**src/rtl/mem_wb_stage.sv**
```systemverilog
// MEM/WB pipeline register, writeback select and halt-drain FSM for the 16-bit core.
// Optional retired-instruction counter enabled by defining MEMWB_PERF_EN.
module mem_wb_stage #(
    parameter int unsigned N          = 16,
    parameter int unsigned REG_BITS   = 3,
    parameter int unsigned HALT_DRAIN = 2
) (
    input  logic                clk,
    input  logic                rst,
    input  logic                in_valid,
    input  logic [N-1:0]        aluResult,
    input  logic [15:0]         mem_data,
    input  logic                memToReg,
    input  logic                regWrite,
    input  logic [REG_BITS-1:0] writeReg,
    input  logic                halt_in,
    input  logic                stall,
    input  logic                flush,
    output logic                wb_valid,
    output logic                wb_regWrite,
    output logic [REG_BITS-1:0] wb_writeReg,
    output logic [N-1:0]        wb_data,
    output logic                halted,
`ifdef MEMWB_PERF_EN
    output logic [31:0]         retired_count,
`endif
    output logic [1:0]          wb_state
);

    typedef enum logic [1:0] {
        StRun    = 2'd0,
        StDrain  = 2'd1,
        StHalted = 2'd2
    } state_e;

    localparam logic [3:0] DrainInit = 4'(HALT_DRAIN - 1);

    state_e              state_q, state_d;
    logic [3:0]          cnt_q, cnt_d;
    logic                valid_q, valid_d;
    logic [N-1:0]        alu_q, alu_d;
    logic [15:0]         mem_q, mem_d;
    logic                mem_to_reg_q, mem_to_reg_d;
    logic                reg_write_q, reg_write_d;
    logic [REG_BITS-1:0] write_reg_q, write_reg_d;
    logic                load_en;

    // New contents are only accepted while running and neither flushed nor stalled.
    assign load_en = (state_q == StRun) && !flush && !stall;

    always_comb begin
        valid_d      = valid_q;
        alu_d        = alu_q;
        mem_d        = mem_q;
        mem_to_reg_d = mem_to_reg_q;
        reg_write_d  = reg_write_q;
        write_reg_d  = write_reg_q;
        state_d      = state_q;
        cnt_d        = cnt_q;

        if ((state_q != StRun) || flush) begin
            valid_d = 1'b0;
        end else if (!stall) begin
            valid_d = in_valid;
        end

        if (load_en) begin
            alu_d        = aluResult;
            mem_d        = mem_data;
            mem_to_reg_d = memToReg;
            reg_write_d  = regWrite;
            write_reg_d  = writeReg;
        end

        unique case (state_q)
            StRun: begin
                if (load_en && in_valid && halt_in) begin
                    state_d = StDrain;
                    cnt_d   = DrainInit;
                end
            end
            StDrain: begin
                if (cnt_q == 4'd0) begin
                    state_d = StHalted;
                end else begin
                    cnt_d = cnt_q - 4'd1;
                end
            end
            StHalted: begin
                state_d = StHalted;
            end
            default: begin
                state_d = StRun;
            end
        endcase
    end

    always_ff @(posedge clk or posedge rst) begin
        if (rst) begin
            state_q      <= StRun;
            cnt_q        <= 4'd0;
            valid_q      <= 1'b0;
            alu_q        <= '0;
            mem_q        <= '0;
            mem_to_reg_q <= 1'b0;
            reg_write_q  <= 1'b0;
            write_reg_q  <= '0;
        end else begin
            state_q      <= state_d;
            cnt_q        <= cnt_d;
            valid_q      <= valid_d;
            alu_q        <= alu_d;
            mem_q        <= mem_d;
            mem_to_reg_q <= mem_to_reg_d;
            reg_write_q  <= reg_write_d;
            write_reg_q  <= write_reg_d;
        end
    end

    // Memory data is fitted to the datapath width: zero-extended or truncated.
    logic [N-1:0] mem_ext;
    generate
        if (N > 16) begin : g_mem_zext
            assign mem_ext = {{(N - 16){1'b0}}, mem_q};
        end else if (N == 16) begin : g_mem_same
            assign mem_ext = mem_q;
        end else begin : g_mem_trunc
            assign mem_ext = mem_q[N-1:0];
        end
    endgenerate

    assign wb_valid    = valid_q;
    assign wb_regWrite = valid_q & reg_write_q;
    assign wb_writeReg = write_reg_q;
    assign wb_data     = mem_to_reg_q ? mem_ext : alu_q;
    assign halted      = (state_q == StHalted);
    assign wb_state    = state_q;

`ifdef MEMWB_PERF_EN
    logic [31:0] retired_q, retired_d;

    always_comb begin
        retired_d = retired_q;
        if (load_en && in_valid && (retired_q != 32'hFFFF_FFFF)) begin
            retired_d = retired_q + 32'd1;
        end
    end

    always_ff @(posedge clk or posedge rst) begin
        if (rst) begin
            retired_q <= 32'd0;
        end else begin
            retired_q <= retired_d;
        end
    end

    assign retired_count = retired_q;
`endif

endmodule

```
**config.mk**
```make
export PLATFORM = asap7
export DESIGN_NAME = mem_wb_stage
export DESIGN_NICKNAME = d
export VERILOG_FILES = /design/src/rtl/mem_wb_stage.sv
export SDC_FILE = /design/constraint.sdc
export NUM_CORES = 1
export LEC_CHECK = 0
export BUFFER_PORTS_ARGS = -buffer_cell BUFx4_ASAP7_75t_R
export CAP_MARGIN = 10
export CORE_ASPECT_RATIO = 1.75
export CORE_MARGIN = 1
export CORE_UTILIZATION = 30
export CORNER = TC
export DETAILED_ROUTE_END_ITERATION = 10
export GPL_TIMING_DRIVEN = 1
export SKIP_LAST_GASP = 1
export SYNTH_ARGS = -nofsm -noshare
export SYNTH_HDL_FRONTEND = slang
export SYNTH_SLANG_ARGS = --single-unit
```
**constraint.sdc**
```tcl
# times in ps, capacitances in fF
create_clock -name clk -period 240 [get_ports clk]
set_input_delay 24 -clock clk [delete_from_list [all_inputs] [get_ports clk]]
set_output_delay 24 -clock clk [all_outputs]
set_load 2 [all_outputs]
```
==> summary.txt, run 1 <==
Worst setup path
  – FF-to-FF path depth: 4
  – Critical Path Source Type: flip-flop
  – CP Max Fanout: 7
  – CP Buf/Inv Count: 3
  – Crit path cell chain: BUFx6f > BUFx12f > NAND2x2 > OA21x2 > BUFx6f
  – Worst path most repeated cell: BUFx6f
  – WP data required: around 220 ps
  – Slowest stage delay, CP: around 63 ps
  – Setup CP Type: flip-flop to primary output
  – R2r setup slk: between 15 and 20 ps
  – Arr. time, crit path: between 200 and 250 ps
  – Endpoint class of the critical path: primary output
  – Reg2reg end: alu_q[2]
  – Critical Path Slowest Stage Cell: DFFASRHQNx1
  – CP delay by family, top: buffers and inverters
  – RR Startpoint: wb_state[1]

Synthesis
  – XOR/XNOR share of the synthesized area: 0%
  – Top cells by area, synth: DFFASRHQNx1 49%, OA21x2 16%, OR3x1 10%
  – Area leader, netlist: DFFASRHQNx1
  – Adder-Cell Fraction of Synth Area: 0%
  – Asr flop ratio synth: 100.0%
  – #FFs+latches synth: 44
  – Most frequent cells after synthesis: 53 x OA21x2, 45 x INVx1, 44 x DFFASRHQNx1
  – Simple-Gate Fraction of Synth Area: roughly a fifth
  – Post-synthesis cell type count: 25
  – Post-synthesis cell area: roughly 34 um^2
  – Sequential share of the synthesized area: roughly half
  – Synth Flop Type: DFFASRHQNx1
  – Syn Area/Cell: 0.1376 um^2
  – Ys Warns: 1
  – Count leader, synth: OA21x2
  – Post-synthesis compound-gate area fraction: about 20%
  – Yosys top cell area share: between 40% and 50%
  – Main combinational cell family by area after synthesis: simple AND/OR/NAND/NOR gates
  – Post-synthesis instance total: between 200 and 250

Pwr
  – Pint: approximately 0.28 mW
  – Tot Pwr: 0.3999 mW
  – P per Cell Area: 8307 nW/um^2
  – Comb power frac: 25.3%
  – Peak VDD IR: between 2000 and 3000 uV
  – Switching Fraction: between 20% and 30%
  – Leak: 38.67 nW
  – NetSw: between 0.1 and 0.15 mW
  – Clock power share: 34.6%
  – Reg power frac: 40.1%

Floorplanning
  – Area of the die: 160.5 um^2
  – Std cell rows: 51
  – Die H: ~16 um
  – Core Area: about 110 um^2
  – Chip Width: 10.01 um
  – Initial Utilization: a little under a third
  – Ports: 67

Timing
  – Worst Tran Pin Value: 98.15 ps
  – Skew final: roughly 2.7 ps
  – Fmax: 3953 MHz
  – Final hold violations: 0
  – RSZ-0062 raised after global routing: yes
  – Max-slew headroom: 69.33%
  – Tmin final: 253.0 ps
  – Final worst setup slack: -12.95 ps
  – Fin crit share: 105.4%
  – Final Setup Violations: 16
  – Slew Viols, Final: 0

Global routing
  – Grt total ovfl: 0
  – Gr usage total: about 6.0%
  – First-pass GRT wire length: around 1200 um
  – Largest net degree at the start of global routing: 24
  – Vias in the first global route: 2436

CTS
  – Clk slew on worst S/H paths: 27 ps
  – CTS tree: built
  – Clk buf depth: 2
  – H-tree depth: 2
  – CTS Sinks: 44
  – CTS Root Cell: BUFx4
  – Worst skew pair latency: 57 ps
  – CTS Buf Count: 5

Placed design
  – HPWL Detailed: ~570 um
  – Pre-CTS WS: approximately 23 ps
  – Placer congestion estimate: 0.5398
  – Buffers added on ports: 66

Flow run
  – Maxcap violations: 0

Final layout
  – Fraction of layout cells with a size suffix above 1: between 40% and 50%
  – Ant. Diodes: 0
  – Nets: about 410
  – Reg area: 16.68 um^2
  – Area growth from synthesis to layout: 42.76%
  – FILL cells: just over 600
  – Area of the multi-input gates: roughly 14 um^2

Drt
  – DRC: 0
  – Pre-antenna DRT Iters: 3
  – Vias after detailed routing: between 2000 and 3000
  – WL M2: roughly 260 um
  – Vias/cell: ~5.4
  – DRT antenna net count: 0
  – Routed M3 length: between 400 and 500 um
  – Drt wl/cell: approximately 1.7 um
  – M4 WL post-DR: around 53 um
  – Iter 0 DRT Violations: 18
  – DRT Wirelength: ~780 um

Min path
  – HP Class: input pin to async pin

Run status
  – Status: finished with violations
  – Failing checks: setup timing
repair_timing:
| item | 4_1_cts | 5_1_grt |
|---|---|---|
| hold buffers | 4 | 0 |
| hold endpoints to repair | 22 | 0 |
| pin swaps | 4 | 7 |
| setup buffers | 4 | 1 |
| cloned | 2 | 0 |
| endpoints found under the setup margin | 19 | 17 |
| gates resized for setup | 25 | 26 |
kinds of logic (layout without fill, tap and decap cells):
logic type             Yosys count  in the layout
and+or+nand+nor                 74             74
DFF                             44             44
buffers and inverters           63            140
other                            1             44
AOI/OAI and AO/OA               63             63
placed cells by master (no fill, tap or decap), types with 2 or more instances in the layout:
master / instances
BUFx4: 58
OA21x2: 53
DFFASRHQNx1: 44
TIEHIx1: 44
INVx1: 42
OR3x1: 39
BUFx6f: 18
NAND2x2: 11
NAND2x1: 11
BUFx3: 10
BUFx2: 4
AND2x2: 3
AO21x1: 3
INVx2: 2
OR4x1: 2
AND3x1: 2
AOI21x1: 2
BUFx8: 2
routing by layer:
metal | track usage [%] | part of all wire (%) | up-vias
M6 | 0 | 0 | 0
M7 | 0 | 0 | -
M3 | 12.92 | 53 | 121
M1 | - | - | 981
M2 | 11.49 | 34 | 1393
M4 | 1.998 | 6.8 | 46
M5 | 2.854 | 5.7 | 0
tightest hold or removal path: cells and delay by family:
family / cells / cell delay, ps
buffers and inverters: 3 / 78
per-stage QoR:
step	instance area [um^2]	util (%)	setup TNS (ps)	hold WS, ps	cells
final	48.14	44.04	-154.4	7.006	467
after global routing	48.14	44.04	-301.2	6.565	467
after CTS	47.15	43.14	-255.8	6.786	466
after detailed placement	44.72	40.91	0	45.32	448
after global placement	44.72	40.91	0	44.47	448
after floorplan	35.60	-	0	20.18	288
registers in the layout, summed over array words and instances (netlist names):
register      flops
alu_q            16
wb_state          2
reg_write_q       1
wb_valid          1
wb_writeReg       3
mem_to_reg_q      1
mem_ext          16
cnt_q             4
power groups by stage:
stage	registers, mW	logic [mW]	clock network (mW)
detailed placement	0.164	0.0890	0
finish	0.160	0.101	0.138
global placement	0.164	0.0888	0
CTS	0.160	0.0962	0.140
floorplan	0.163	0.0504	0
global route	0.161	0.106	0.147
how the worst max path moves through the flow:
| stage | startpoint | endpoint | depth (start not counted) |
|---|---|---|---|
| 2_1_floorplan | wb_state[1] | cnt_q[3] | 5 |
| 3_3_place_gp | wb_state[1] | wb_writeReg[2] | 4 |
| 3_5_place_dp | wb_state[1] | reg_write_q | 4 |
| 4_1_cts | mem_to_reg_q | wb_data[11] | 5 |
| 5_1_grt | mem_to_reg_q | wb_data[4] | 5 |
| 6_report | mem_to_reg_q | wb_data[4] | 5 |
area by class of cell:
type | count | area share [%]
Clock buffer | 7 | 1.787
Clock inverter | 1 | 0.1514
Inverter | 45 | 4.240
Multi-Input combinational cell | 137 | 29.10
Sequential cell | 44 | 34.65
Tap cell | 102 | 6.178
Tie cell | 44 | 3.998
Timing Repair Buffer | 87 | 19.90
(Power assumes the default switching activity.)
==> inputs of run 2 (changes only) <==
--- a/config.mk
+++ b/config.mk
@@ -5,6 +5,7 @@
 export SDC_FILE = /design/constraint.sdc
 export NUM_CORES = 1
 export LEC_CHECK = 0
+export ABC_CLOCK_PERIOD_IN_PS = 210
 export BUFFER_PORTS_ARGS = -buffer_cell BUFx4_ASAP7_75t_R
 export CAP_MARGIN = 10
 export CORE_ASPECT_RATIO = 1.75
==> constraint.sdc (replaced) <==
# times in ps, capacitances in fF
create_clock -name clk -period 210 [get_ports clk]
set_input_delay 21 -clock clk [delete_from_list [all_inputs] [get_ports clk]]
set_output_delay 21 -clock clk [all_outputs]
set_load 2 [all_outputs]
==> summary.txt, run 2 (synthesis results as in run 1) <==
CTS
  – CTS Buf Count: 5 (unchanged)
  – CTS Sinks: 44 (unchanged)
  – Clk slew on worst S/H paths: 24 ps (-3 ps)
  – H-tree depth: 2 (unchanged)
  – CTS tree: built
  – Worst skew pair latency: 56 ps (about the same)
  – CTS Root Cell: BUFx4
  – Clk buf depth: 2 (unchanged)

Floorplanning
  – Initial Utilization: 30.85% (unchanged)
  – Core Area: 109.3 um^2 (unchanged)
  – Chip Width: 10.01 um (unchanged)
  – Std cell rows: 51 (unchanged)
  – Die H: 16.03 um (unchanged)
  – Area of the die: 160.5 um^2 (unchanged)
  – Ports: 67 (unchanged)

Placed design
  – DP Area: 45.04 um^2 (+0.72%)
  – Pre-CTS WS: 10.98 ps (-12.41 ps)
  – HPWL Detailed: 548.9 um (-3.9%)
  – Buffers added on ports: 66 (unchanged)
  – Placer congestion estimate: 0.5361 (-0.69%)
  – Cells after DPL: 451 (+0.67%)

Timing
  – Max-slew headroom: 74.44% (+5.1 points)
  – Worst Tran Pin Value: 81.80 ps (-16.35 ps)
  – Fmax: between 3000 and 4000 MHz
  – Final Setup Violations: 18 (+2)
  – RSZ-0062 raised after global routing: yes
  – Skew final: 3.063 ps (+0.3974 ps)
  – Slew Viols, Final: 0 (unchanged)
  – Final hold violations: 0 (unchanged)
  – Setup_tns: -703.1 ps (-548.6 ps)
  – Tmin final: between 200 and 300 ps
  – Hold slack: 8.581 ps (+1.575 ps)
  – Final worst setup slack: -48.50 ps (-35.54 ps)
  – Fin crit share: 123.1%

Final layout
  – Nets: 412 (+1.2%)
  – Most common cell after layout, fill and taps aside: BUFx4
  – Most frequent cells in the layout: 67 x BUFx4, 53 x OA21x2, 44 x DFFASRHQNx1, 44 x TIEHIx1, 42 x INVx1
  – Post-route insts no fill: 472 (+1.1%)
  – Design area: 47.84 um^2 (-0.64%)
  – Ant. Diodes: 0 (unchanged)
  – Layout Utilization: 43.76% (-0.28 points)
  – Fraction of layout cells with a size suffix above 1: 44.32% (-1.7 points)
  – Area growth from synthesis to layout: 41.85%

Min path
  – HP Start: halt_in
  – HP Class: input pin to flip-flop

Drt
  – Vias/cell: 5.288 (-2.8%)
  – Iter 0 DRT Violations: 59 (+41)
  – Vias after detailed routing: 2496 (-1.8%)
  – DRT antenna net count: 0 (unchanged)
  – DRC: 0 (unchanged)
  – M4 WL post-DR: 52 um (-1.9%)
  – Pre-antenna DRT Iters: 2 (-1)
  – DRT Wirelength: 759 um (-2.2%)
  – WL M2: 260 um (-1.5%)
  – Drt wl/cell: 1.608 um (-3.2%)
  – Routed M3 length: 399 um (-3.2%)

Pwr
  – Peak VDD IR: 3480 uV (+32%)
  – Leak: 39.35 nW (+1.7%)
  – Tot Pwr: 0.4429 mW (+11%)
  – P per Cell Area: 9259 nW/um^2 (+11%)

Worst setup path
  – RR Startpoint: wb_state[0]
  – Critical Path Slowest Stage Cell: DFFASRHQNx1
  – Crit path cell chain: BUFx3 > BUFx6f > NAND2x1 > OA21x2 > BUFx4
  – Critical Path Source Type: flip-flop
  – CP Max Fanout: 7 (unchanged)
  – WP data required: 189 ps (-27 ps)
  – Slowest stage delay, CP: 71 ps (+9 ps)
  – Critical Path Start: mem_to_reg_q
  – Endpoint class of the critical path: primary output
  – Arr. time, crit path: 238 ps (+9 ps)
  – Setup CP Type: flip-flop to primary output

Global routing
  – Gr usage total: 5.780% (-0.25 points)
  – Largest net degree at the start of global routing: 31 (+29%)
  – Vias in the first global route: 2498 (+2.5%)
  – First-pass GRT wire length: 1177 um (-2.5%)
  – Grt total ovfl: 0 (unchanged)

Flow run
  – Maxcap violations: 0 (unchanged)

Run status
  – Status: finished with violations
  – Failing checks: setup timing
==> run 2: cell count changes in the layout (fill, tap and decap cells not counted) <==
| cell | previous run | this run |
|---|---|---|
| AND2x2 | 3 | 2 |
| NAND2x2 | 11 | 2 |
| INVx2 | 2 | 1 |
| BUFx12f | 1 | 2 |
| BUFx4f | 1 | 0 |
| BUFx3 | 10 | 17 |
| INVx4 | 1 | 2 |
| BUFx10 | 0 | 1 |
| NAND2x1 | 11 | 20 |
| BUFx6f | 18 | 6 |
| BUFx4 | 58 | 67 |
| AND2x4 | 0 | 1 |
==> run 2: power breakdown <==
group / internal [mW] / switching [mW] / total (mW)
logic: 0.0606 / 0.0455 / 0.106
registers: 0.177 / 0.00610 / 0.183
clock network: 0.0768 / 0.0774 / 0.154
total: 0.314 / 0.129 / 0.443
==> run 2: layout make-up <==
type | instances | area (um^2)
fill | 602 | 61.47
sequential | 44 | 16.68
multi-input combinational | 137 | 13.54
timing repair buffer | 92 | 9.710
tap | 102 | 2.974
inverter | 45 | 2.070
tie | 44 | 1.925
clock buffer | 7 | 0.8602
clock inverter | 1 | 0.07290
==> run 2: timing repair <==
action                                  CTS  global route
setup buffers                             3             4
resized for setup                         9            16
cloned                                    0             2
pin swaps                                 2             1
hold buffers                              4             0
hold endpoints to repair                 22             0
endpoints found under the setup margin   19            41
==> run 2: per-layer routing <==
metal	up-vias	global-route usage, %	share of wire [%]
M1	991	-	-
M2	1341	11.08	34
M3	121	12.25	53
M4	43	1.947	6.9
M5	0	2.803	6.2
M6	0	0	0
M7	-	0	0
==> run 2: worst paths after layout <==
path	end	slack, ps	cells past startpoint
max in group asynchronous	cnt_q[0]	165	4
setup reg to reg	mem_ext[3]	6	5
hold / removal	cnt_q[0]	9	4
setup / recovery	wb_data[5]	-48	5
min in group asynchronous	alu_q[2]	13	4
hold reg to reg	wb_writeReg[2]	71	2
==> run 2: worst max-delay path: cells and delay by family, from the launching register on <==
family	cells	cell delay (ps)
buffers and inverters	3	74
flip-flops	1	71
AO/OA/AOI/OAI	1	22
AND/OR/NAND/NOR	1	13
==> inputs of run 3 (changes only) <==
--- a/config.mk
+++ b/config.mk
@@ -5,6 +5,7 @@
 export SDC_FILE = /design/constraint.sdc
 export NUM_CORES = 1
 export LEC_CHECK = 0
+export ABC_AREA = 1
 export ABC_CLOCK_PERIOD_IN_PS = 210
 export BUFFER_PORTS_ARGS = -buffer_cell BUFx4_ASAP7_75t_R
 export CAP_MARGIN = 10
==> summary.txt, run 3 <==
Drt
  – Pre-antenna DRT Iters: 2 (unchanged)
  – Vias after detailed routing: 2765 (+11%)
  – Drt wl/cell: 1.696 um (+5.5%)
  – Iter 0 DRT Violations: 14 (-76%)
  – DRC: 0 (unchanged)
  – DRT antenna net count: 0 (unchanged)
  – DRT Wirelength: 872 um (+15%)
  – Vias/cell: 5.379 (+1.7%)

Timing
  – Setup_tns: -1224 ps (-520.5 ps)
  – Final Setup Violations: 60 (+42)
  – Fin crit share: 118.9% (-4.2 points)
  – Skew final: 3.490 ps (+0.4266 ps)
  – Slew Viols, Final: 0 (unchanged)
  – RSZ-0062 raised after global routing: yes
  – Worst Tran Pin Value: 87.87 ps (+6.073 ps)
  – Max-slew headroom: 72.54% (-1.9 points)
  – Hold slack: 2.016 ps (-6.565 ps)
  – Fmax: 4006 MHz (+3.5%)
  – Final hold violations: 0 (unchanged)
  – Tmin final: 249.7 ps (-8.841 ps)
  – Final worst setup slack: -39.66 ps (+8.841 ps)

Synthesis
  – Synth Flop Type: DFFASRHQNx1
  – Most frequent cells after synthesis: 44 x DFFASRHQNx1, 43 x NAND2x1, 35 x OA21x2
  – Syn Area/Cell: 0.1420 um^2 (+3.2%)
  – Post-synthesis cell area: 33.23 um^2 (-1.5%)
  – Post-synthesis cell type count: 18 (-28%)
  – Top cells by area, synth: DFFASRHQNx1 50%, NAND2x1 11%, OA21x2 11%
  – Ys Warns: 1 (unchanged)
  – #FFs+latches synth: 44 (unchanged)
  – Yosys top cell area share: 50.20% (+0.74 points)
  – Post-synthesis instance total: 234 (-4.5%)
  – Asr flop ratio synth: 100.0% (unchanged)
  – Count leader, synth: DFFASRHQNx1
  – Area leader, netlist: DFFASRHQNx1
  – Sequential share of the synthesized area: 50.20% (+0.74 points)

Final layout
  – Design area: 55.80 um^2 (+17%)
  – Area of the multi-input gates: 15.64 um^2 (+16%)
  – Most frequent cells in the layout: 52 x BUFx4, 44 x DFFASRHQNx1, 44 x TIEHIx1
  – Ant. Diodes: 0 (unchanged)
  – Fraction of layout cells with a size suffix above 1: 53.88% (+9.6 points)
  – Area growth from synthesis to layout: 67.92%
  – Layout Utilization: 51.40% (+7.6 points)
  – Post-route insts no fill: 514 (+8.9%)
  – Reg area: 16.68 um^2 (unchanged)
  – Nets: 454 (+10%)
  – FILL cells: 588 (-2.3%)
  – Most common cell after layout, fill and taps aside: BUFx4

Pwr
  – Leak: 57.33 nW (+46%)
  – Peak VDD IR: 3861 uV (+11%)
  – P per Cell Area: 7949 nW/um^2 (-14%)
  – Tot Pwr: 0.4435 mW (+0.13%)

Min path
  – HP Start: mem_data[3]
  – Hold path depth: 3 (-1)
  – Hold Path Sink: mem_ext[3]
  – HP Class: input pin to flip-flop

Floorplanning
  – Chip Width: 9.955 um (-0.59%)
  – Initial Utilization: 30.61% (-0.25 points)
  – Ports: 67 (unchanged)
  – Std cell rows: 51 (unchanged)
  – Area of the die: 158.5 um^2 (-1.2%)
  – Core Area: 108.6 um^2 (-0.68%)
  – Die H: 15.92 um (-0.65%)

Worst setup path
  – Arr. time, crit path: 229 ps (-9 ps)
  – Reg2reg end: alu_q[14]
  – Critical Path Source Type: flip-flop
  – RR Startpoint: wb_state[0]
  – R2r setup slk: -27 ps (-33 ps)
  – Setup CP Type: flip-flop to primary output
  – Endpoint class of the critical path: primary output
  – FF-to-FF path depth: 8 (+3)
  – WP data required: 189 ps (about the same)
  – CP Max Fanout: 8 (+1)

Run status
  – Status: finished with violations
  – Failing checks: setup timing

Global routing
  – Grt total ovfl: 0 (unchanged)
  – Gr usage total: 7.110% (+1.3 points)
  – Vias in the first global route: 2780 (+11%)
  – First-pass GRT wire length: 1386 um (+18%)
  – Largest net degree at the start of global routing: 28 (-9.7%)

CTS
  – Worst skew pair latency: 57 ps (about the same)
  – CTS tree: built
  – Clk buf depth: 2 (unchanged)
  – CTS Sinks: 44 (unchanged)
  – Clk slew on worst S/H paths: 25 ps (+2 ps)
  – H-tree depth: 2 (unchanged)
  – CTS Root Cell: BUFx4
  – CTS Buf Count: 5 (unchanged)

Placed design
  – Buffers added on ports: 66 (unchanged)
  – Placer congestion estimate: 0.5023 (-6.3%)
  – HPWL Detailed: 554 um (+0.93%)
  – Pre-CTS WS: -3.510 ps (-14.49 ps)
  – DP Area: 45.43 um^2 (+0.87%)
  – Cells after DPL: 447 (-0.89%)

Flow run
  – Maxcap violations: 0 (unchanged)
## run 3: cell types whose count changed after synthesis, sizes merged, moves of 12 or more
cell / previous run / this run
INV: 45 / 33
OR3: 39 / 0
OA21: 53 / 35
AO21: 3 / 20
NAND2: 22 / 46
AND3: 2 / 19
## run 3: critical path, stage by stage (launching register included)
cell	delay, ps
DFFASRHQNx1	63
BUFx6f	28
BUFx12f	24
NAND2x2	12
OA21x2	25
BUFx6f	16
## run 3: logic make-up (layout without fill, tap and decap cells)
kind of cell | Yosys count | in the layout | share of synthesized area [%]
buffers and inverters | 46 | 181 | 7.503
and+or+nand+nor | 79 | 79 | 22.99
DFF | 44 | 44 | 50.20
AOI/OAI and AO/OA | 64 | 64 | 19.18
other | 1 | 44 | 0.1316
## run 3: metal layers
layer  GRT usage, %  wire [um]  vias up
M7                0          0        -
M6                0          0        0
M5            2.528         42        0
M4            1.800         51       40
M3            16.90        497      133
M2            12.85        280     1539
M1                -          -     1053
## run 3: repair_timing
| item | CTS | global route |
|---|---|---|
| endpoints found under the hold margin | 38 | 11 |
| gates resized for setup | 100 | 20 |
| endpoints found under the setup margin | 51 | 62 |
| gates cloned | 12 | 0 |
| setup buffers | 13 | 3 |
| pin swaps | 22 | 13 |
| hold buffers | 22 | 11 |
## run 3: cell type report
class / instances / area share [%]
clock buffers: 8 / 1.489
inverters: 33 / 2.848
multi-input cells: 143 / 28.04
flip-flops and latches: 44 / 29.89
well taps: 102 / 5.331
tie cells: 44 / 3.449
repair buffers: 140 / 28.95
## run 3: worst max-delay path by stage
stage	slack, ps	depth (start not counted)	to	startpoint
4_1_cts	-40	5	wb_data[11]	mem_to_reg_q
3_3_place_gp	-3	7	cnt_q[0]	wb_state[1]
6_report	-40	5	wb_data[11]	mem_to_reg_q
5_1_grt	-47	5	wb_data[1]	mem_to_reg_q
2_1_floorplan	-15	5	alu_q[0]	wb_state[1]
3_5_place_dp	-4	6	cnt_q[1]	wb_state[0]
## run 3: report_power, final
group          switching (mW)  internal [mW]
Sequential            0.00666          0.186
Combinational          0.0425         0.0616
Clock                  0.0785         0.0684
Total                   0.128          0.316
